The PDK used here is ASAP7 with modified .lib files: the timing, capacitance and power values were changed, while the .lef, .gds and wire RC files are unchanged. All results below are for the modified .lib, and differ from what the original PDK gives.

## src/rtl/vga_mem_pkg.sv

```systemverilog
// Shared types and default widths for the frame/board RAM port-b arbiter.
package vga_mem_pkg;

  localparam int MEM_ADDR_W = 17;
  localparam int MEM_DATA_W = 32;

  typedef enum logic [1:0] {
    TAG_NONE = 2'd0,
    TAG_DISP = 2'd1,
    TAG_HOST = 2'd2
  } rd_tag_t;

  typedef enum logic {
    ST_NORMAL     = 1'b0,
    ST_FORCE_HOST = 1'b1
  } arb_state_t;

endpackage

```

## src/rtl/vga_mem_arbiter_if.sv

```systemverilog
// Display and host read channels plus the RAM port-b side of the arbiter.
interface vga_mem_arbiter_if
  import vga_mem_pkg::*;
#(
  parameter int ADDR_W = MEM_ADDR_W,
  parameter int DATA_W = MEM_DATA_W
);
  logic              disp_req;
  logic [ADDR_W-1:0] disp_addr;
  logic              disp_gnt;
  logic              disp_rvalid;
  logic [DATA_W-1:0] disp_rdata;

  logic              host_req;
  logic [ADDR_W-1:0] host_addr;
  logic [3:0]        host_byteena;
  logic              host_gnt;
  logic              host_rvalid;
  logic [DATA_W-1:0] host_rdata;

  logic [ADDR_W-1:0] address_b;
  logic [3:0]        byteena_b;
  logic              rden_b;
  logic [DATA_W-1:0] q_b;

  modport slave (
    input  disp_req, disp_addr, host_req, host_addr, host_byteena, q_b,
    output disp_gnt, disp_rvalid, disp_rdata,
    output host_gnt, host_rvalid, host_rdata,
    output address_b, byteena_b, rden_b
  );

  modport master (
    output disp_req, disp_addr, host_req, host_addr, host_byteena, q_b,
    input  disp_gnt, disp_rvalid, disp_rdata,
    input  host_gnt, host_rvalid, host_rdata,
    input  address_b, byteena_b, rden_b
  );
endinterface

```

## src/rtl/rd_tag_pipe.sv

```systemverilog
// Read-tag delay line: tags an issued read with its requester until q_b returns.
// Latency RAM_LAT cycles, no backpressure (one tag shifts in every cycle).
module rd_tag_pipe
  import vga_mem_pkg::*;
#(
  parameter int RAM_LAT = 3
) (
  input  logic    clk,
  input  logic    reset,
  input  rd_tag_t tag_in,
  output rd_tag_t tag_out
);

  rd_tag_t stage [RAM_LAT];

  always_ff @(posedge clk or posedge reset) begin
    if (reset) begin
      for (int i = 0; i < RAM_LAT; i++) stage[i] <= TAG_NONE;
    end else begin
      stage[0] <= tag_in;
      for (int i = 1; i < RAM_LAT; i++) stage[i] <= stage[i-1];
    end
  end

  assign tag_out = stage[RAM_LAT-1];

endmodule

```

## src/rtl/vga_mem_arbiter.sv

```systemverilog
// Port-b read arbiter: display has fixed priority; VGA_ARB_STARVE_GUARD_EN adds a host starvation guard.
// Latency: rden_b one cycle after grant, *_rvalid/*_rdata RD_LAT+2 cycles after grant.
// Backpressure: requests hold until gnt; return path has none, rvalid must be taken when it pulses.
module vga_mem_arbiter
  import vga_mem_pkg::*;
#(
  parameter int ADDR_W   = MEM_ADDR_W,
  parameter int DATA_W   = MEM_DATA_W,
  parameter int RD_LAT   = 2,
  parameter int MAX_WAIT = 16
) (
  input logic              clk,
  input logic              reset,
  vga_mem_arbiter_if.slave bus
);

  if (RD_LAT < 1 || RD_LAT > 4 || MAX_WAIT < 2) begin : g_bad_param
    $error("vga_mem_arbiter: RD_LAT must be 1..4 and MAX_WAIT at least 2");
  end

  logic    force_host;
  logic    disp_gnt;
  logic    host_gnt;
  rd_tag_t tag_in;
  rd_tag_t tag_out;

  assign disp_gnt     = bus.disp_req & ~force_host;
  assign host_gnt     = bus.host_req & (~bus.disp_req | force_host);
  assign bus.disp_gnt = disp_gnt;
  assign bus.host_gnt = host_gnt;

  always_comb begin
    tag_in = TAG_NONE;
    if (disp_gnt)      tag_in = TAG_DISP;
    else if (host_gnt) tag_in = TAG_HOST;
  end

  // address_b/byteena_b keep their last value on idle cycles
  always_ff @(posedge clk or posedge reset) begin
    if (reset) begin
      bus.rden_b    <= 1'b0;
      bus.address_b <= '0;
      bus.byteena_b <= 4'h0;
    end else begin
      bus.rden_b <= disp_gnt | host_gnt;
      if (disp_gnt) begin
        bus.address_b <= bus.disp_addr;
        bus.byteena_b <= 4'hF;
      end else if (host_gnt) begin
        bus.address_b <= bus.host_addr;
        bus.byteena_b <= bus.host_byteena;
      end
    end
  end

  // One extra stage past RD_LAT lines the tag up with q_b for the capture register.
  rd_tag_pipe #(.RAM_LAT(RD_LAT + 1)) u_tag_pipe (
    .clk     (clk),
    .reset   (reset),
    .tag_in  (tag_in),
    .tag_out (tag_out)
  );

  always_ff @(posedge clk or posedge reset) begin
    if (reset) begin
      bus.disp_rvalid <= 1'b0;
      bus.host_rvalid <= 1'b0;
      bus.disp_rdata  <= '0;
      bus.host_rdata  <= '0;
    end else begin
      bus.disp_rvalid <= (tag_out == TAG_DISP);
      bus.host_rvalid <= (tag_out == TAG_HOST);
      if (tag_out == TAG_DISP) bus.disp_rdata <= bus.q_b;
      if (tag_out == TAG_HOST) bus.host_rdata <= bus.q_b;
    end
  end

`ifdef VGA_ARB_STARVE_GUARD_EN
  localparam int CNT_W = $clog2(MAX_WAIT);

  arb_state_t       state;
  logic [CNT_W-1:0] wait_cnt;

  // Entering FORCE_HOST coincides with the counter stepping onto MAX_WAIT-1,
  // so the forced slot lands once every MAX_WAIT cycles under full contention.
  always_ff @(posedge clk or posedge reset) begin
    if (reset) begin
      state    <= ST_NORMAL;
      wait_cnt <= '0;
    end else begin
      case (state)
        ST_NORMAL: begin
          if (bus.host_req && !host_gnt) begin
            wait_cnt <= wait_cnt + 1'b1;
            if (wait_cnt == CNT_W'(MAX_WAIT - 2)) state <= ST_FORCE_HOST;
          end else begin
            wait_cnt <= '0;
          end
        end
        default: begin
          state    <= ST_NORMAL;
          wait_cnt <= '0;
        end
      endcase
    end
  end

  assign force_host = (state == ST_FORCE_HOST);
`else
  assign force_host = 1'b0;
`endif

endmodule

```

## src/flat_wrapper.sv

```systemverilog
// flat-port wrapper written by rule: the top's interface ports become plain ports
module vga_mem_arbiter_flat import vga_mem_pkg::*;
#(
  parameter int ADDR_W   = MEM_ADDR_W,
  parameter int DATA_W   = MEM_DATA_W,
  parameter int RD_LAT   = 2,
  parameter int MAX_WAIT = 16
)
  (clk, reset, bus_disp_req, bus_disp_addr, bus_host_req, bus_host_addr, bus_host_byteena, bus_q_b, bus_disp_gnt, bus_disp_rvalid, bus_disp_rdata, bus_host_gnt, bus_host_rvalid, bus_host_rdata, bus_address_b, bus_byteena_b, bus_rden_b);
  vga_mem_arbiter_if #(.ADDR_W(ADDR_W), .DATA_W(DATA_W)) bus_i ();
  input logic clk;
  input logic reset;
  input wire logic [$bits(bus_i.disp_req)-1:0] bus_disp_req;
  input wire logic [$bits(bus_i.disp_addr)-1:0] bus_disp_addr;
  input wire logic [$bits(bus_i.host_req)-1:0] bus_host_req;
  input wire logic [$bits(bus_i.host_addr)-1:0] bus_host_addr;
  input wire logic [$bits(bus_i.host_byteena)-1:0] bus_host_byteena;
  input wire logic [$bits(bus_i.q_b)-1:0] bus_q_b;
  output wire logic [$bits(bus_i.disp_gnt)-1:0] bus_disp_gnt;
  output wire logic [$bits(bus_i.disp_rvalid)-1:0] bus_disp_rvalid;
  output wire logic [$bits(bus_i.disp_rdata)-1:0] bus_disp_rdata;
  output wire logic [$bits(bus_i.host_gnt)-1:0] bus_host_gnt;
  output wire logic [$bits(bus_i.host_rvalid)-1:0] bus_host_rvalid;
  output wire logic [$bits(bus_i.host_rdata)-1:0] bus_host_rdata;
  output wire logic [$bits(bus_i.address_b)-1:0] bus_address_b;
  output wire logic [$bits(bus_i.byteena_b)-1:0] bus_byteena_b;
  output wire logic [$bits(bus_i.rden_b)-1:0] bus_rden_b;
  assign bus_i.disp_req = bus_disp_req;
  assign bus_i.disp_addr = bus_disp_addr;
  assign bus_i.host_req = bus_host_req;
  assign bus_i.host_addr = bus_host_addr;
  assign bus_i.host_byteena = bus_host_byteena;
  assign bus_i.q_b = bus_q_b;
  assign bus_disp_gnt = bus_i.disp_gnt;
  assign bus_disp_rvalid = bus_i.disp_rvalid;
  assign bus_disp_rdata = bus_i.disp_rdata;
  assign bus_host_gnt = bus_i.host_gnt;
  assign bus_host_rvalid = bus_i.host_rvalid;
  assign bus_host_rdata = bus_i.host_rdata;
  assign bus_address_b = bus_i.address_b;
  assign bus_byteena_b = bus_i.byteena_b;
  assign bus_rden_b = bus_i.rden_b;
  vga_mem_arbiter #(.ADDR_W(ADDR_W), .DATA_W(DATA_W), .RD_LAT(RD_LAT), .MAX_WAIT(MAX_WAIT)) u_core (.clk(clk), .reset(reset), .bus(bus_i));
endmodule
```

## config.mk

```make
export PLATFORM = asap7
export DESIGN_NAME = vga_mem_arbiter_flat
export DESIGN_NICKNAME = d
export VERILOG_FILES = /design/src/rtl/vga_mem_pkg.sv /design/src/rtl/vga_mem_arbiter_if.sv /design/src/rtl/rd_tag_pipe.sv /design/src/rtl/vga_mem_arbiter.sv /design/src/flat_wrapper.sv
export SDC_FILE = /design/constraint.sdc
export NUM_CORES = 1
export LEC_CHECK = 0
export BC_NLDM_LIB_FILES = /design/modified/asap7sc7p5t_AO_RVT_FF_nldm_211120.lib /design/modified/asap7sc7p5t_INVBUF_RVT_FF_nldm_220122.lib /design/modified/asap7sc7p5t_OA_RVT_FF_nldm_211120.lib /design/modified/asap7sc7p5t_SIMPLE_RVT_FF_nldm_211120.lib /design/modified/asap7sc7p5t_SEQ_RVT_FF_nldm_220123.lib
export BUFFER_PORTS_ARGS = -buffer_cell BUFx2_ASAP7_75t_R
export CORE_MARGIN = 0.75
export CORE_UTILIZATION = 40
export CORNER = BC
export DETAILED_ROUTE_END_ITERATION = 12
export PLACE_DENSITY = 0.72
export SLEW_MARGIN = 20
export SYNTH_ARGS = -nofsm -noshare
export SYNTH_HDL_FRONTEND = slang
export SYNTH_SLANG_ARGS = --single-unit
```

## constraint.sdc

```tcl
# times in ps, capacitances in fF
create_clock -name clk -period 372 [get_ports clk]
set_input_delay 74.4 -clock clk [delete_from_list [all_inputs] [get_ports clk]]
set_output_delay 74.4 -clock clk [all_outputs]
set_load 1 [all_outputs]
```

## asap7_excerpts/config.mk

```make
# Some lines of asap7/config.mk
# The design's config.mk overrides what is set with ?=.
export DONT_USE_CELLS          = *x1p*_ASAP7* *xp*_ASAP7*
export DONT_USE_CELLS          += SDF* ICG*
export IO_PLACER_H             ?= M4
export IO_PLACER_V             ?= M5
export MIN_ROUTING_LAYER       ?= M2
export MIN_CLK_ROUTING_LAYER   ?= M4
export MAX_ROUTING_LAYER       ?= M7
```

## asap7_excerpts/tech.lef

```lef
# Some lines of asap7/lef/asap7_tech_1x_201209.lef
LAYER M2
  TYPE ROUTING ;
  DIRECTION HORIZONTAL ;
  WIDTH 0.018 ;
  PITCH 0.045 0.036 ;
END M2
LAYER M3
  TYPE ROUTING ;
  DIRECTION VERTICAL ;
  PITCH 0.036 ;
  WIDTH 0.018 ;
END M3
LAYER M4
  TYPE ROUTING ;
  DIRECTION HORIZONTAL ;
  PITCH 0.048 ;
  WIDTH 0.024 ;
END M4
LAYER M5
  TYPE ROUTING ;
  DIRECTION VERTICAL ;
  PITCH 0.048 ;
  WIDTH 0.024 ;
END M5
LAYER M6
  TYPE ROUTING ;
  DIRECTION HORIZONTAL ;
  PITCH 0.064 ;
  WIDTH 0.032 ;
END M6
LAYER M7
  TYPE ROUTING ;
  DIRECTION VERTICAL ;
  PITCH 0.064 ;
  WIDTH 0.032 ;
  TYPE ROUTING ;
  DIRECTION VERTICAL ;
END M7
# Some lines of asap7/lef/asap7sc7p5t_28_R_1x_220121a.lef
SITE asap7sc7p5t
  CLASS CORE ;
  SIZE 0.054 BY 0.270 ;
END asap7sc7p5t
```

## asap7_excerpts/setRC.tcl

```tcl
# Some lines of asap7/setRC.tcl
# Resistance in kohm and capacitance in fF, per um of wire. Final timing uses extracted values instead.
set_layer_rc -layer M2 -resistance 4.62311E-02 -capacitance 1.84542E-01
set_layer_rc -layer M3 -resistance 3.63251E-02 -capacitance 1.53955E-01
set_layer_rc -layer M4 -resistance 2.03083E-02 -capacitance 1.89434E-01
set_layer_rc -layer M5 -resistance 1.93005E-02 -capacitance 1.71593E-01
set_layer_rc -layer M6 -resistance 1.18619E-02 -capacitance 1.76146E-01
set_layer_rc -layer M7 -resistance 1.25311E-02 -capacitance 1.47030E-01
set_wire_rc -signal -resistance 3.23151E-02 -capacitance 1.73323E-01
set_wire_rc -clock -resistance 5.13971E-02 -capacitance 1.44549E-01
```

## asap7_excerpts/modified/cells.lib

```liberty
/* modified .lib (not the original values) */
/* An excerpt, not the whole library; the values are the modified ones that the flow read. Cells:
   for some kinds of gate, the type with the most total area after synthesis of the first run. Some
   cells of the worst setup path after synthesis of the first run are included. Delay tables are
   given for some arcs of that path, cut to the rows and columns near its slews and loads. The other
   tables are samples, cut to their first index points. Units and nominal conditions, the same in
   each file, are given once. Other cells, attributes and tables are omitted. */
/* /design/modified/asap7sc7p5t_INVBUF_RVT_FF_nldm_220122.lib (modified) */
library (asap7sc7p5t_INVBUF_RVT_FF_nldm_211120) {
  delay_model : table_lookup;
  capacitive_load_unit (1,ff);
  leakage_power_unit : "1pW";
  time_unit : "1ps";
  voltage_unit : "1V";
  nom_voltage : 0.77;
  lu_table_template (delay_template_7x7_x1) {
    variable_1 : input_net_transition;
    variable_2 : total_output_net_capacitance;
  }
  cell (BUFx2_ASAP7_75t_R) {
    area : 0.0729;
    leakage_power () {
      value : 138.296;
    }
    pin (Y) {
      direction : output;
      function : "A";
      timing () {
        related_pin : "A";
        timing_sense : positive_unate;
        timing_type : combinational;
        cell_fall (delay_template_7x7_x1) {
          index_1 ("20, 40");
          index_2 ("1.44, 2.88, 5.76, 11.52");
          values ( \
            "25.2405, 28.3274, 33.5939, 43.1817", \
            "31.8492, 35.116, 40.5621, 50.2759" \
          );
        }
      }
    }
    pin (A) {
      direction : input;
      capacitance : 0.559731;
      rise_capacitance : 0.559731;
      fall_capacitance : 0.559405;
    }
  }
  cell (INVx1_ASAP7_75t_R) {
    area : 0.04374;
    leakage_power () {
      value : 40.7702;
    }
    pin (Y) {
      direction : output;
      function : "!A";
      timing () {
        related_pin : "A";
        timing_sense : negative_unate;
        timing_type : combinational;
        cell_fall (delay_template_7x7_x1) {
          index_1 ("5, 10, 20");
          index_2 ("2.88, 5.76");
          values ( \
            "16.6372, 28.0426", \
            "19.4422, 30.7366", \
            "24.5537, 36.3361" \
          );
        }
      }
    }
    pin (A) {
      direction : input;
      capacitance : 0.546973;
      rise_capacitance : 0.546942;
      fall_capacitance : 0.546973;
    }
  }
}
/* /design/modified/asap7sc7p5t_OA_RVT_FF_nldm_211120.lib (modified) */
library (asap7sc7p5t_OA_RVT_FF_nldm_211120) {
  lu_table_template (delay_template_7x7_x1) {
    variable_1 : input_net_transition;
    variable_2 : total_output_net_capacitance;
  }
  power_lut_template (power_template_7x7_x1) {
    variable_1 : input_transition_time;
    variable_2 : total_output_net_capacitance;
  }
  cell (OA21x2_ASAP7_75t_R) {
    area : 0.10206;
    leakage_power () {
      value : 111.289;
    }
    pin (Y) {
      direction : output;
      function : "(A1 * B) + (A2 * B)";
      timing () {
        related_pin : "A1";
        timing_sense : positive_unate;
        timing_type : combinational;
        cell_rise (delay_template_7x7_x1) {
          index_1 ("5, 10, 20");
          index_2 ("1.44, 2.88, 5.76");
          values ( \
            "19.5673, 22.7333, 28.1563", \
            "21.3957, 24.5624, 29.9812", \
            "24.9012, 28.0353, 33.443" \
          );
        }
      }
      internal_power () {
        related_pin : "B";
        when : "(!A1 * A2)";
        rise_power (power_template_7x7_x1) {
          index_1 ("5, 10");
          index_2 ("1.44, 2.88, 5.76");
          values ( \
            "0.258687, 0.270658, 0.283999", \
            "0.251658, 0.262835, 0.276884" \
          );
        }
      }
    }
    pin (A1) {
      direction : input;
      capacitance : 0.414299;
      rise_capacitance : 0.40878;
      fall_capacitance : 0.414299;
    }
    pin (A2) {
      direction : input;
      capacitance : 0.434488;
      rise_capacitance : 0.434488;
      fall_capacitance : 0.434442;
    }
    pin (B) {
      direction : input;
      capacitance : 0.426335;
      rise_capacitance : 0.426335;
      fall_capacitance : 0.421599;
    }
  }
}
/* /design/modified/asap7sc7p5t_SIMPLE_RVT_FF_nldm_211120.lib (modified) */
library (asap7sc7p5t_SIMPLE_RVT_FF_nldm_250407) {
  lu_table_template (delay_template_7x7) {
    variable_1 : input_net_transition;
    variable_2 : total_output_net_capacitance;
  }
  power_lut_template (power_template_7x7) {
    variable_1 : input_transition_time;
    variable_2 : total_output_net_capacitance;
  }
  cell (AND2x2_ASAP7_75t_R) {
    area : 0.08748;
    cell_leakage_power : 167.243;
    leakage_power () {
      value : 167.243;
    }
    pin (Y) {
      direction : output;
      function : "(A * B)";
      timing () {
        related_pin : "A";
        timing_sense : positive_unate;
        timing_type : combinational;
        cell_fall (delay_template_7x7) {
          index_1 ("10, 20");
          index_2 ("1.44, 2.88");
          values ( \
            "19.7878, 22.4953", \
            "23.7788, 26.4877" \
          );
        }
      }
    }
    pin (A) {
      direction : input;
      capacitance : 0.469387;
      rise_capacitance : 0.469387;
      fall_capacitance : 0.460016;
    }
    pin (B) {
      direction : input;
      capacitance : 0.478919;
      rise_capacitance : 0.478195;
      fall_capacitance : 0.478919;
    }
  }
  cell (NOR2x1_ASAP7_75t_R) {
    area : 0.08748;
    cell_leakage_power : 53.6713;
    leakage_power () {
      value : 53.6713;
    }
    pin (Y) {
      direction : output;
      function : "(!A * !B)";
      timing () {
        related_pin : "A";
        timing_sense : negative_unate;
        timing_type : combinational;
        cell_rise (delay_template_7x7) {
          index_1 ("5, 10, 20");
          index_2 ("0.72, 1.44");
          values ( \
            "7.82545, 10.0042", \
            "9.23107, 11.4793", \
            "11.042, 13.7225" \
          );
        }
      }
    }
    pin (A) {
      direction : input;
      capacitance : 0.795291;
      rise_capacitance : 0.768508;
      fall_capacitance : 0.795291;
    }
    pin (B) {
      direction : input;
      capacitance : 0.806059;
      rise_capacitance : 0.806059;
      fall_capacitance : 0.804628;
    }
  }
  cell (OR3x1_ASAP7_75t_R) {
    area : 0.08748;
    cell_leakage_power : 68.4383;
    leakage_power () {
      value : 68.4383;
    }
    pin (Y) {
      direction : output;
      function : "(A) + (B) + (C)";
      timing () {
        related_pin : "A";
        timing_sense : positive_unate;
        timing_type : combinational;
        cell_rise (delay_template_7x7) {
          index_1 ("5, 10");
          index_2 ("0.72, 1.44");
          values ( \
            "17.974, 21.719", \
            "20.506, 24.2557" \
          );
        }
      }
      internal_power () {
        related_pin : "C";
        rise_power (power_template_7x7) {
          index_1 ("5, 10, 20");
          index_2 ("0.72, 1.44");
          values ( \
            "0.202949, 0.20959", \
            "0.197897, 0.203178", \
            "0.193157, 0.19788" \
          );
        }
      }
    }
    pin (A) {
      direction : input;
      capacitance : 0.562178;
      rise_capacitance : 0.562178;
      fall_capacitance : 0.561122;
    }
    pin (B) {
      direction : input;
      capacitance : 0.527341;
      rise_capacitance : 0.517256;
      fall_capacitance : 0.527341;
    }
    pin (C) {
      direction : input;
      capacitance : 0.55579;
      rise_capacitance : 0.54452;
      fall_capacitance : 0.55579;
    }
  }
  cell (TIEHIx1_ASAP7_75t_R) {
    area : 0.04374;
    cell_leakage_power : 1.18484;
    leakage_power () {
      value : 1.18484;
    }
    pin (H) {
      direction : output;
      function : "1";
    }
  }
}
/* /design/modified/asap7sc7p5t_SEQ_RVT_FF_nldm_220123.lib (modified) */
library (asap7sc7p5t_SEQ_RVT_FF_nldm_220123) {
  lu_table_template (delay_template_7x7) {
    variable_1 : input_net_transition;
    variable_2 : total_output_net_capacitance;
  }
  power_lut_template (passive_power_template_7x1) {
    variable_1 : input_transition_time;
  }
  cell (DFFASRHQNx1_ASAP7_75t_R) {
    area : 0.37908;
    leakage_power () {
      value : 198.298;
    }
    pin (QN) {
      direction : output;
      function : "IQN";
      timing () {
        related_pin : "CLK";
        timing_sense : non_unate;
        timing_type : rising_edge;
        cell_rise (delay_template_7x7) {
          index_1 ("5, 10, 20");
          index_2 ("0.72, 1.44");
          values ( \
            "38.7911, 42.4996", \
            "40.382, 44.1011", \
            "43.2251, 46.9447" \
          );
        }
      }
    }
    pin (CLK) {
      direction : input;
      capacitance : 0.377364;
      rise_capacitance : 0.377364;
      fall_capacitance : 0.377219;
      internal_power () {
        when : "(!D * !RESETN * !SETN * !QN)";
        rise_power (passive_power_template_7x1) {
          index_1 ("5, 10, 20");
          values ( \
            "0.217425, 0.214279, 0.211232" \
          );
        }
      }
    }
    pin (D) {
      direction : input;
      capacitance : 0.467572;
      rise_capacitance : 0.467572;
      fall_capacitance : 0.465383;
    }
    pin (RESETN) {
      direction : input;
      capacitance : 0.602182;
      rise_capacitance : 0.602182;
      fall_capacitance : 0.600227;
    }
    pin (SETN) {
      direction : input;
      capacitance : 0.873345;
      rise_capacitance : 0.871582;
      fall_capacitance : 0.873345;
    }
    ff (IQN,IQNN) {
      clear : "!SETN";
      clocked_on : "CLK";
      next_state : "!D";
      preset : "!RESETN";
    }
  }
}
```

Results with the modified .lib:
# Word level (Yosys, flattened, before mapping)

Index checks and enable logic that the tools add are counted.

Bitwise operators: 3
Equality and inequality tests: 2
Reduce and logical (&&, ||, !) cells: 1
Multiplexer cells: 6

Operator list:

| kind                 | number |
|---|---|
| $mux W17             | 2 |
| $mux W4              | 2 |
| $mux W2              | 2 |
| $eq A2 B1 Y1 const B | 1 |
| $eq A2 B2 Y1 const B | 1 |
| $reduce_bool A2 Y1   | 1 |
| $and A1 B1 Y1        | 1 |
| $not A1 Y1           | 1 |
| $or A1 B1 Y1         | 1 |

Output and inout bits: 90
Register bits: 94

# Depth between registers and ports, before layout

Gate-level depths: netlist of the first run.

Word-level depth: 4
Mapped depth: 5

# Cells and area by module

A second synthesis of the first run with hierarchy kept.

Cells, all modules: 516
Area total of the unflattened synthesis: 69.007 sq um

Modules (own cells, without submodules):

| module          | cells an instance | times used | area each (sq um) |
|---|---|---|---|
| vga_mem_arbiter | 500               | 1          | 66.033 |
| rd_tag_pipe     | 16                | 1          | 2.974 |

# Worst setup path after synthesis of the first run

OpenSTA, ideal clock, no wires.

Path kind: input-to-output
From: in bus_disp_req
To: out bus_host_gnt
Required time: 297.6 ps
Cell stages on the path: 3
Setup slack: 146.0 ps
Buffers on the path: 1
Data arrival time: 151.6 ps
Path through: INVx1 -> BUFx2 -> AND2x2

Cells in the longest elaborated chain, start to end: 2

RTL lines:

| element       | RTL line              | text |
|---|---|---|
| from (decl)   | flat_wrapper.sv:13    | `input wire logic [$bits(bus_i.disp_req)-1:0] bus_disp_req;` |
| $not A1 Y1    | vga_mem_arbiter.sv:28 | `assign host_gnt = bus.host_req & (~bus.disp_req \| force_host);` |
| $and A1 B1 Y1 | vga_mem_arbiter.sv:28 |  |
| to (decl)     | flat_wrapper.sv:22    | `output wire logic [$bits(bus_i.host_gnt)-1:0] bus_host_gnt;` |

Every way passes these cells.

# Final worst setup path of the first run

From: reg u_core.u_tag_pipe.stage (netlist bit u_core.u_tag_pipe.tag_out[1])
To: reg u_core.bus.host_rdata[21] (netlist name)

Cells in the longest elaborated chain, start to end: 1

RTL lines:

| element      | RTL line              | text |
|---|---|---|
| from (decl)  | rd_tag_pipe.sv:14     | `rd_tag_t stage [RAM_LAT];` |
| $eq A2 B2 Y1 | vga_mem_arbiter.sv:74 | `if (tag_out == TAG_HOST) bus.host_rdata <= bus.q_b;` |

Every way passes these cells.
A chain may end at the register's enable or synchronous reset.

# The excerpt's cells in the synthesized netlist of the first run

Cells by type:

| library cell                 | number | area (sq um) |
|---|---|---|
| DFFASRHQNx1                  | 94     | 35.634 |
| OA21x2                       | 81     | 8.267 |
| OR3x1                        | 84     | 7.348 |
| BUFx2                        | 58     | 4.228 |
| INVx1                        | 94     | 4.112 |
| AND2x2                       | 24     | 2.100 |
| NOR2x1                       | 21     | 1.837 |
| TIEHIx1                      | 1      | 0.044 |
| types not in the excerpt (6) | 53     | 5.030 |
| total                        | 510    | 68.599 |

# Cell delays on the worst setup path before layout of the first run

OpenSTA, ideal clock, no wires.

Path kind: input-to-output
Input arrival: 74.4 ps

Arc by arc:

| library cell | arc    | transitions  | slew at the input (ps) | fanout | output load (fF) | arc delay (ps) |
|---|---|---|---|---|---|---|
| INVx1        | A -> Y | rise -> fall | 0.0                    | 9      | 3.89             | 17.9 |
| BUFx2        | A -> Y | fall -> fall | 34.0                   | 10     | 4.19             | 35.5 |
| AND2x2       | A -> Y | fall -> fall | 19.9                   | 2      | 1.47             | 23.8 |

Data arrival time: 151.6 ps
Required time: 297.6 ps
Setup slack: 146.0 ps

Results with the modified .lib:
==> results.json, run 1 <==
{
  "p_sw_share_pct": 31.1,
  "io_pins": 164,
  "worstSkewPairLatency_ps": 67,
  "hpwl_mm": 1.02,
  "hold_viol": 0,
  "rsz0062_at_grt": "false",
  "vias": 4709,
  "layout.cells.non_filler": 775,
  "fin_skew_ps": 3.87,
  "core_area_um2": 169,
  "post_drt_wl_per_cell_um": 1.79,
  "cts_hold_buf": 0,
  "ys_types": 14,
  "cts_sinks": 94,
  "finalCritPeriodShare_pct": 73.7,
  "synthCells": 510,
  "cts_tree": "done",
  "first_global_vias": 4649,
  "synth_area_um2": 68.6,
  "seq_area_frac_synth_pct": 51.9,
  "seqPwrFrac_pct": 39.5,
  "track_usage_pct": 8.13,
  "total_power_mw": 0.673,
  "root_buffer": "BUFx4",
  "wl_m2_um": 515,
  "final_area_um2": 80.4,
  "h-tree-depth": 3,
  "synth_fa_ha_area_share_pct": 0,
  "maxSlewHeadroom_pct": 67.6,
  "routed_wl_mm": 1.39,
  "synth_area_per_cell_um2": 0.135,
  "power_density_nw_per_um2": 8370,
  "drv_slew": 0,
  "cts_setup_buffers": 0,
  "holdWs_ps": 19.0,
  "die_w_um": 14.6,
  "setup_viol": 0,
  "die_h_um": 14.6,
  "p_leak_nw": 45.5,
  "portBuffers": 163,
  "min_period_ps": 274,
  "area_delta_synth_final_pct": 17.2,
  "pre_cts_ws_ps": 103,
  "slowest_stage": "DFFASRHQNx1",
  "drive_above_1_share_pct": 42.9,
  "clk_pin_slew_ps": 23,
  "overflow": 0,
  "fin_ws_ps": 97.7,
  "ir_drop_mv": 2.29,
  "synth_comb_area_leader": "buffers and inverters",
  "path_class": "reg2reg",
  "hp-class": "in2async",
  "synth_top_area_cell": "DFFASRHQNx1",
  "first_pass_iters": 4,
  "switching_power_mw": 0.209,
  "drtIter0Drc": 97,
  "start_util_pct": 40.5,
  "fp-row-count": 48,
  "synth_xor_xnor_area_share_pct": 0,
  "post_cts_resize_count": 0,
  "fp.dieArea_um2": 213,
  "critPathArrivalTime_ps": 327,
  "wl_m3_um": 621,
  "placed_area_um2": 79.1,
  "most-common-layout-cells": "163 x BUFx2, 95 x INVx1, 94 x DFFASRHQNx1, 94 x TIEHIx1, 84 x OR3x1",
  "cpPeakStageDelay_ps": 85,
  "yosysWarnings": 1,
  "final_util_pct": 47.5,
  "final_common_cell": "BUFx2",
  "startpoint_type": "register",
  "cp_max_fo": 33,
  "ant_nets": 0,
  "crit_chain": "INVx4 -> AND2x2 -> OA21x2",
  "globalplace.congestion": 0.557,
  "grt_pass1_wl_mm": 2.18,
  "synth_compound_area_share_pct": 12.1,
  "n_antenna_cell": 0,
  "setup_tns_ps": 0,
  "synthTopCellsByArea": "DFFASRHQNx1 52%, OA21x2 12%, OR3x1 11%",
  "power_frac_comb_pct": 33.1,
  "status": "finished, final reports clean",
  "endpoint_kind": "register",
  "required_ps": 425,
  "tightest_slew_ps": 104,
  "p_int_mw": 0.464,
  "clockBufferDepth": 2,
  "drc_errors": 0,
  "rrSetupSlack_ps": 98,
  "ys_ff_latch": 94,
  "route.m4.wl_um": 193,
  "synthSimpleGateAreaFrac_pct": 16.8,
  "yosys.area.top_type_share_pct": 51.9,
  "max_cap_violations": 0,
  "avgViaCountPerCell": 6.08,
  "numCtsBuffers": 9,
  "fin_nets": 750,
  "grt_max_degree": 45,
  "dp_cells": 761,
  "p_clk_share_pct": 27.4,
  "fmax_ghz": 3.65
}
-- state kept, by name, summed over array words and instances, names as in the netlist --
| name | count |
|---|---|
| u_core.bus.address_b | 17 |
| u_core.bus.byteena_b | 4 |
| u_core.bus.disp_rdata | 32 |
| u_core.bus.disp_rvalid | 1 |
| u_core.bus.host_rdata | 32 |
| u_core.bus.host_rvalid | 1 |
| u_core.bus.rden_b | 1 |
| u_core.u_tag_pipe.stage | 4 |
| u_core.u_tag_pipe.tag_out | 2 |
-- power groups by stage --
stage               clock, mW  sequential (mW)  combinational (mW)
floorplan                   0            0.271               0.197
global placement            0            0.272               0.221
detailed placement          0            0.272               0.223
CTS                     0.187            0.266               0.224
global route            0.198            0.269               0.236
finish                  0.184            0.266               0.223
-- synth_stat cells --
cell,count
BUFx12f,1
AND2x2,24
BUFx2,58
OR3x2,1
OA21x2,81
BUFx3,45
OR3x1,84
INVx1,94
OR2x4,1
DFFASRHQNx1,94
NOR2x1,21
TIEHIx1,1
BUFx6f,3
INVx4,2
-- layer usage --
layer | share of wire, % | up-vias | track usage, %
M7 | 0 | - | 0
M6 | 0 | 0 | 0
M5 | 4.0 | 0 | 3.10
M4 | 14 | 66 | 3.59
M3 | 45 | 376 | 15.4
M2 | 37 | 2536 | 18.1
M1 | - | 1731 | -
-- layout make-up --
type,instances,area [µm²]
fillers,850,89.0
flip-flops and latches,94,35.6
multi-input cells,212,19.8
repair buffers,169,12.5
inverters,96,4.32
tie cells,94,4.11
well taps,96,2.80
clock buffers,11,1.15
clock inverters,3,0.160
-- worst max-delay path, delay by kind of cell (launching register included) --
family | cells | cell delay, ps
compound gates | 1 | 34
buf+inv | 1 | 73
flops | 1 | 85
simple gates | 1 | 61
-- worst paths after layout --
check | start | end | cells past startpoint
max | u_core.u_tag_pipe.tag_out[1] | u_core.bus.host_rdata[21] | 3
min | reset | u_core.bus.disp_rdata[1] | 2
max reg2reg | u_core.u_tag_pipe.tag_out[1] | u_core.bus.host_rdata[21] | 3
min reg2reg | u_core.u_tag_pipe.stage[4] | u_core.u_tag_pipe.stage[2] | 1
max in group asynchronous | reset | u_core.bus.host_rdata[18] | 3
min in group clk | bus_disp_addr[1] | u_core.bus.address_b[1] | 2
-- cells by family after synthesis --
group                  count (synthesis)
AND/OR/NAND/NOR                      131
other                                  1
buffers and inverters                203
flip-flops                            94
AO/OA/AOI/OAI                         81
No activity file was read; power rests on OpenSTA's default activity.
==> run 2: changes to the inputs <==
- ABC_AREA: default -> 1
- clock period: 372 -> 270 ps (I/O delays scaled with it)
Results with the modified .lib:
==> run 2 against run 1 <==
  * Routed wire length down 1.5%
  * Sequential power up 29%
  * Register-to-register slack worse by 14 ps
  * Worst hold slack worse by 15 ps
  * Combinational power up 48%
  * Sequential cell count unchanged
  * Die area up 3.7%
  * Critical endpoint is now bus_host_gnt
  * Largest power group unchanged
==> results.json, run 2 <==
{
  "fin_nets": 853,
  "critPathArrivalTime_ps": 158,
  "fp-row-count": 49,
  "post_drt_wl_per_cell_um": 1.55,
  "core_area_um2": 176,
  "hold_viol": 0,
  "p_leak_nw": 57.4,
  "grt_max_degree": 95,
  "synthTopCellsByArea": "DFFASRHQNx1 50%, NAND2x1 25%, NAND3x1 7.6%",
  "crit_chain": "BUFx2 -> INVx4 -> AND2x2 -> BUFx2",
  "crit_top_cell": "BUFx2",
  "cts_setup_buffers": 0,
  "drtIter0Drc": 136,
  "die_w_um": 14.9,
  "wl_m3_um": 617,
  "ys_types": 16,
  "area_delta_synth_final_pct": 29.1,
  "cts_tree": "done",
  "path_delay_family": "buffers and inverters",
  "n_antenna_cell": 0,
  "max_cap_violations": 0,
  "drv_slew": 0,
  "fin_ws_ps": 57.9,
  "status": "finished, final reports clean",
  "power_density_nw_per_um2": 10100,
  "cpPeakStageDelay_ps": 43,
  "setup_tns_ps": 0,
  "hold_end": "u_core.bus.address_b[16]",
  "setup_viol": 0,
  "yosys.area.top_type_share_pct": 49.9,
  "min-delay-start": "bus_disp_addr[16]",
  "synthCells": 490,
  "clk_pin_slew_ps": 23,
  "track_usage_pct": 7.75,
  "ys_ff_latch": 94,
  "r2r_start": "u_core.u_tag_pipe.tag_out[0]",
  "slowest_stage": "BUFx2",
  "die_h_um": 14.9,
  "seq_area_frac_synth_pct": 49.9,
  "final_common_cell": "NAND2x1",
  "wl_m2_um": 533,
  "io_pins": 164,
  "avgViaCountPerCell": 5.47,
  "pre_cts_ws_ps": 59.7,
  "dp_cells": 828,
  "fmax_ghz": 4.72,
  "synth_top_cells_by_count": "208 x NAND2x1, 94 x DFFASRHQNx1, 93 x INVx1",
  "fillers": 940,
  "cts_hold_buf": 16,
  "yosysWarnings": 1,
  "tightest_slew_ps": 196,
  "routed_wl_mm": 1.37,
  "vias": 4816,
  "required_ps": 216,
  "async_flop_share_pct": 100,
  "first_pass_iters": 3,
  "path_class": "in2out",
  "globalplace.congestion": 0.557,
  "start_util_pct": 40.5,
  "worstSkewPairLatency_ps": 66,
  "ff2ff_path_depth": 4,
  "yosysMostFrequentCell": "NAND2x1",
  "finalCritPeriodShare_pct": 78.5,
  "fin_skew_ps": 4.04,
  "cp_max_fo": 17,
  "timing.rr.end": "u_core.bus.disp_rdata[14]",
  "largestRegisters": "u_core.bus.disp_rdata: 32 flops, u_core.bus.host_rdata: 32 flops, u_core.bus.address_b: 17 flops",
  "route.m4.wl_um": 164,
  "fp.dieArea_um2": 221,
  "min_period_ps": 212,
  "drc_errors": 0,
  "ir_drop_mv": 2.66,
  "most-common-layout-cells": "208 x NAND2x1, 201 x BUFx2, 94 x DFFASRHQNx1, 94 x TIEHIx1, 92 x INVx1",
  "numCtsBuffers": 9,
  "root_buffer": "BUFx4",
  "hp-class": "in2reg",
  "ant_nets": 0,
  "h-tree-depth": 3,
  "overflow": 0,
  "portBuffers": 163,
  "rrSetupSlack_ps": 84,
  "cts_sinks": 94,
  "clockBufferDepth": 2,
  "synth_top_area_cell": "DFFASRHQNx1",
  "total_power_mw": 0.934,
  "synthFlopType": "DFFASRHQNx1",
  "endpoint_kind": "output pin",
  "layout.cells.non_filler": 881,
  "startpoint_type": "input pin",
  "maxSlewHeadroom_pct": 38.8,
  "cp.buffers_inverters": 3,
  "rsz0062_at_grt": "false",
  "hpwl_um": 942,
  "post_cts_resize_count": 0,
  "min_delay_path_depth": 3,
  "synth_area_per_cell_um2": 0.146,
  "synth_area_um2": 71.4,
  "drive_above_1_share_pct": 32.8,
  "grt_pass1_wl_mm": 2.22,
  "first_global_vias": 4593
}
[run 2: changes by cell type after synthesis, moves of 28 or more]
cell / delta
BUFx2: -54
BUFx3: -42
NAND2x1: +208
NAND2x2: +28
NAND3x1: +34
OA21x2: -81
OR3x1: -84
[run 2: metal layers]
layer	part of all wire [%]	up-vias	global-route usage (%)
M5	3.5	0	2.83
M6	0	0	0
M1	-	1876	-
M4	12	64	3.89
M7	0	-	0
M3	45	288	13.6
M2	39	2588	18.2
[run 2: metrics by stage]
| step | instance area (µm²) | hold slack [ps] | util (%) |
|---|---|---|---|
| after global placement | 88.0 | 35.3 | 49.9 |
| after global routing | 92.2 | 0.0976 | 52.3 |
| after CTS | 90.6 | 0.0921 | 51.3 |
| after detailed placement | 88.0 | 35.8 | 49.9 |
| final | 92.2 | 3.58 | 52.3 |
| after floorplan | 75.5 | 35.3 | - |
[run 2: how the worst max path moves through the flow]
stage                                    from  slack (ps)                  to  cells past startpoint
floorplan                        bus_disp_req         102        bus_host_gnt                      3
global placement                 bus_disp_req          60        bus_host_gnt                      4
detailed placement               bus_disp_req          60        bus_host_gnt                      4
CTS                 u_core.bus.disp_rdata[20]          57  bus_disp_rdata[20]                      2
global route         u_core.bus.host_rdata[2]          51   bus_host_rdata[2]                      2
finish                           bus_disp_req          58        bus_host_gnt                      4
[run 2: logic make-up after synthesis]
| group | share of synthesized area, % |
|---|---|
| simple gates | 39.6 |
| buf+inv | 9.86 |
| flops | 49.9 |
| compound gates | 0.653 |
| other cells | 0.0612 |
[run 2: worst min-delay path, stage by stage]
cell	delay, ps
BUFx2	15
NAND2x1	8
NAND3x1	8
[run 2: area by class of cell]
type | instances | area (µm²) | share of cell area (%)
multi-input combinational | 278 | 28.7 | 31.2
sequential | 94 | 35.6 | 38.6
inverter | 97 | 4.39 | 4.76
tap | 98 | 2.86 | 3.10
tie | 94 | 4.11 | 4.46
clock buffer | 10 | 1.04 | 1.12
clock inverter | 5 | 0.394 | 0.427
timing repair buffer | 205 | 15.1 | 16.3
[run 2: where the power goes]
part,switching [mW],total [mW],internal [mW]
Combinational,0.167,0.331,0.164
Clock,0.150,0.261,0.111
Sequential,0.0169,0.342,0.325
==> run 3: changes to the inputs <==
- ABC_AREA: 1 -> 0
- PLACE_DENSITY: 0.72 -> 0.75
- clock period: 270 -> 175 ps (I/O delays scaled with it)
Results with the modified .lib:
==> run 3 against run 2 <==
  * The run now ends with setup timing unresolved
  * Combinational power grew 94%
  * Sequential power is 70% higher
  * Critical path type is now reg2out
  * Highest routed layer unchanged
  * Sequential cell count did not move
==> results.json, run 3 (same netlist as run 1, synthesis figures left out) <==
{
  "violations": "setup timing",
  "drtIter0Drc": 131,
  "cp_max_fo": 2,
  "fp-row-count": 48,
  "hold_viol": 0,
  "p_leak_nw": 64.3,
  "clockBufferDepth": 2,
  "worstSkewPairLatency_ps": 66,
  "power_density_nw_per_um2": 17600,
  "hpwl_mm": 1.01,
  "hp-class": "in2reg",
  "rsz0062_at_grt": "true",
  "startpoint_type": "register",
  "ir_drop_mv": 5.83,
  "area_delta_synth_final_pct": 34.6,
  "first_pass_iters": 4,
  "total_power_mw": 1.63,
  "start_util_pct": 40.5,
  "setup_viol": 142,
  "pre_cts_ws_ps": 1.00,
  "fmax_ghz": 5.32,
  "numCtsBuffers": 9,
  "clk_pin_slew_ps": 25,
  "largestRegisters": "u_core.bus.disp_rdata: 32 flops, u_core.bus.host_rdata: 32 flops, u_core.bus.address_b: 17 flops",
  "n_antenna_cell": 0,
  "grt_max_degree": 34,
  "portBuffers": 163,
  "final_common_cell": "BUFx3",
  "die_h_um": 14.6,
  "fp.dieArea_um2": 213,
  "core_area_um2": 169,
  "path_class": "reg2out",
  "setup_tns_ps": -1092,
  "track_usage_pct": 8.17,
  "endpoint_kind": "output pin",
  "drv_slew": 0,
  "globalplace.congestion": 0.530,
  "ant_nets": 0,
  "overflow": 0,
  "drive_above_1_share_pct": 61.0,
  "fillers": 831,
  "fin_skew_ps": 2.64,
  "rrSetupSlack_ps": -12,
  "grt_pass1_wl_mm": 2.20,
  "tightest_slew_ps": 92.0,
  "vias": 5139,
  "drc_errors": 0,
  "post_drt_wl_per_cell_um": 1.80,
  "maxSlewHeadroom_pct": 71.3,
  "most-common-layout-cells": "135 x BUFx3, 99 x BUFx2, 94 x DFFASRHQNx1, 94 x TIEHIx1, 88 x INVx2",
  "max_cap_violations": 0,
  "cts_sinks": 94,
  "critPathArrivalTime_ps": 153,
  "h-tree-depth": 3,
  "io_pins": 164,
  "root_buffer": "BUFx4",
  "min_period_ps": 188,
  "cts_tree": "done",
  "fin_nets": 838,
  "routed_wl_mm": 1.56,
  "die_w_um": 14.6,
  "first_global_vias": 4608,
  "fin_ws_ps": -13.1,
  "finalCritPeriodShare_pct": 107,
  "required_ps": 140,
  "status": "complete, but fails checks",
  "avgViaCountPerCell": 5.94
}
[run 3: cell count changes in the layout (fill, tap and decap cells not counted), sizes merged]
cell	change
NAND3	-34
OR2	+1
NOR2	+18
AND2	+26
AOI21	-4
NAND2	-236
BUF	+49
OR3	+85
OA21	+81
[run 3: per-stage QoR]
stage	util (%)	area (µm²)	hold slack (ps)	cells
after global routing	54.5	92.3	0.554	865
after floorplan	-	72.9	24.5	603
final	54.5	92.3	4.28	865
after detailed placement	47.5	80.5	35.9	772
after global placement	47.5	80.5	35.4	772
after CTS	52.0	88.0	0.955	829
[run 3: power breakdown]
group | leakage, nW | internal, mW | switching (mW)
clock | 1.59 | 0.171 | 0.230
combinational | 50.8 | 0.413 | 0.230
sequential | 11.9 | 0.530 | 0.0513
[run 3: layer usage]
layer / global-route usage [%] / vias to the layer above / wire, µm
M6: 0 / 0 / 0
M5: 2.96 / 0 / 57
M7: 0 / - / 0
M4: 3.47 / 66 / 231
M3: 15.5 / 440 / 732
M2: 18.4 / 2721 / 538
M1: - / 1912 / -
[run 3: path summary, 6_finish.rpt]
kind	start	to	cells past startpoint
worst min-delay path	bus_disp_addr[1]	u_core.bus.address_b[1]	3
worst min register to register	u_core.u_tag_pipe.stage[2]	u_core.u_tag_pipe.tag_out[0]	1
worst max-delay path	u_core.bus.address_b[8]	bus_address_b[8]	2
min in group asynchronous	reset	u_core.bus.disp_rdata[0]	3
worst max register to register	u_core.u_tag_pipe.tag_out[1]	u_core.bus.disp_rdata[6]	4
max in group asynchronous	reset	u_core.bus.disp_rdata[9]	4
[run 3: cell type report]
| class | instances | area, µm² | share of cell area, % |
|---|---|---|---|
| Clock buffer | 10 | 1.04 | 1.12 |
| Sequential cell | 94 | 35.6 | 38.6 |
| Multi-Input combinational cell | 215 | 20.3 | 22.0 |
| Tie cell | 94 | 4.11 | 4.45 |
| Clock inverter | 6 | 0.437 | 0.474 |
| Inverter | 96 | 5.60 | 6.06 |
| Timing Repair Buffer | 254 | 22.4 | 24.2 |
| Tap cell | 96 | 2.80 | 3.03 |
[run 3: repair_timing]
item	4_1_cts	5_1_grt
cloned	1	10
hold buffers	19	5
endpoints found under the setup margin	142	134
gates resized for setup	180	27
pin swaps	0	14
hold endpoints to repair	40	5
setup buffers	21	21
[run 3: critical path: stages, from the launching register on]
cell and delay (ps):
DFFASRHQNx1 53, INVx2 13, BUFx3 20
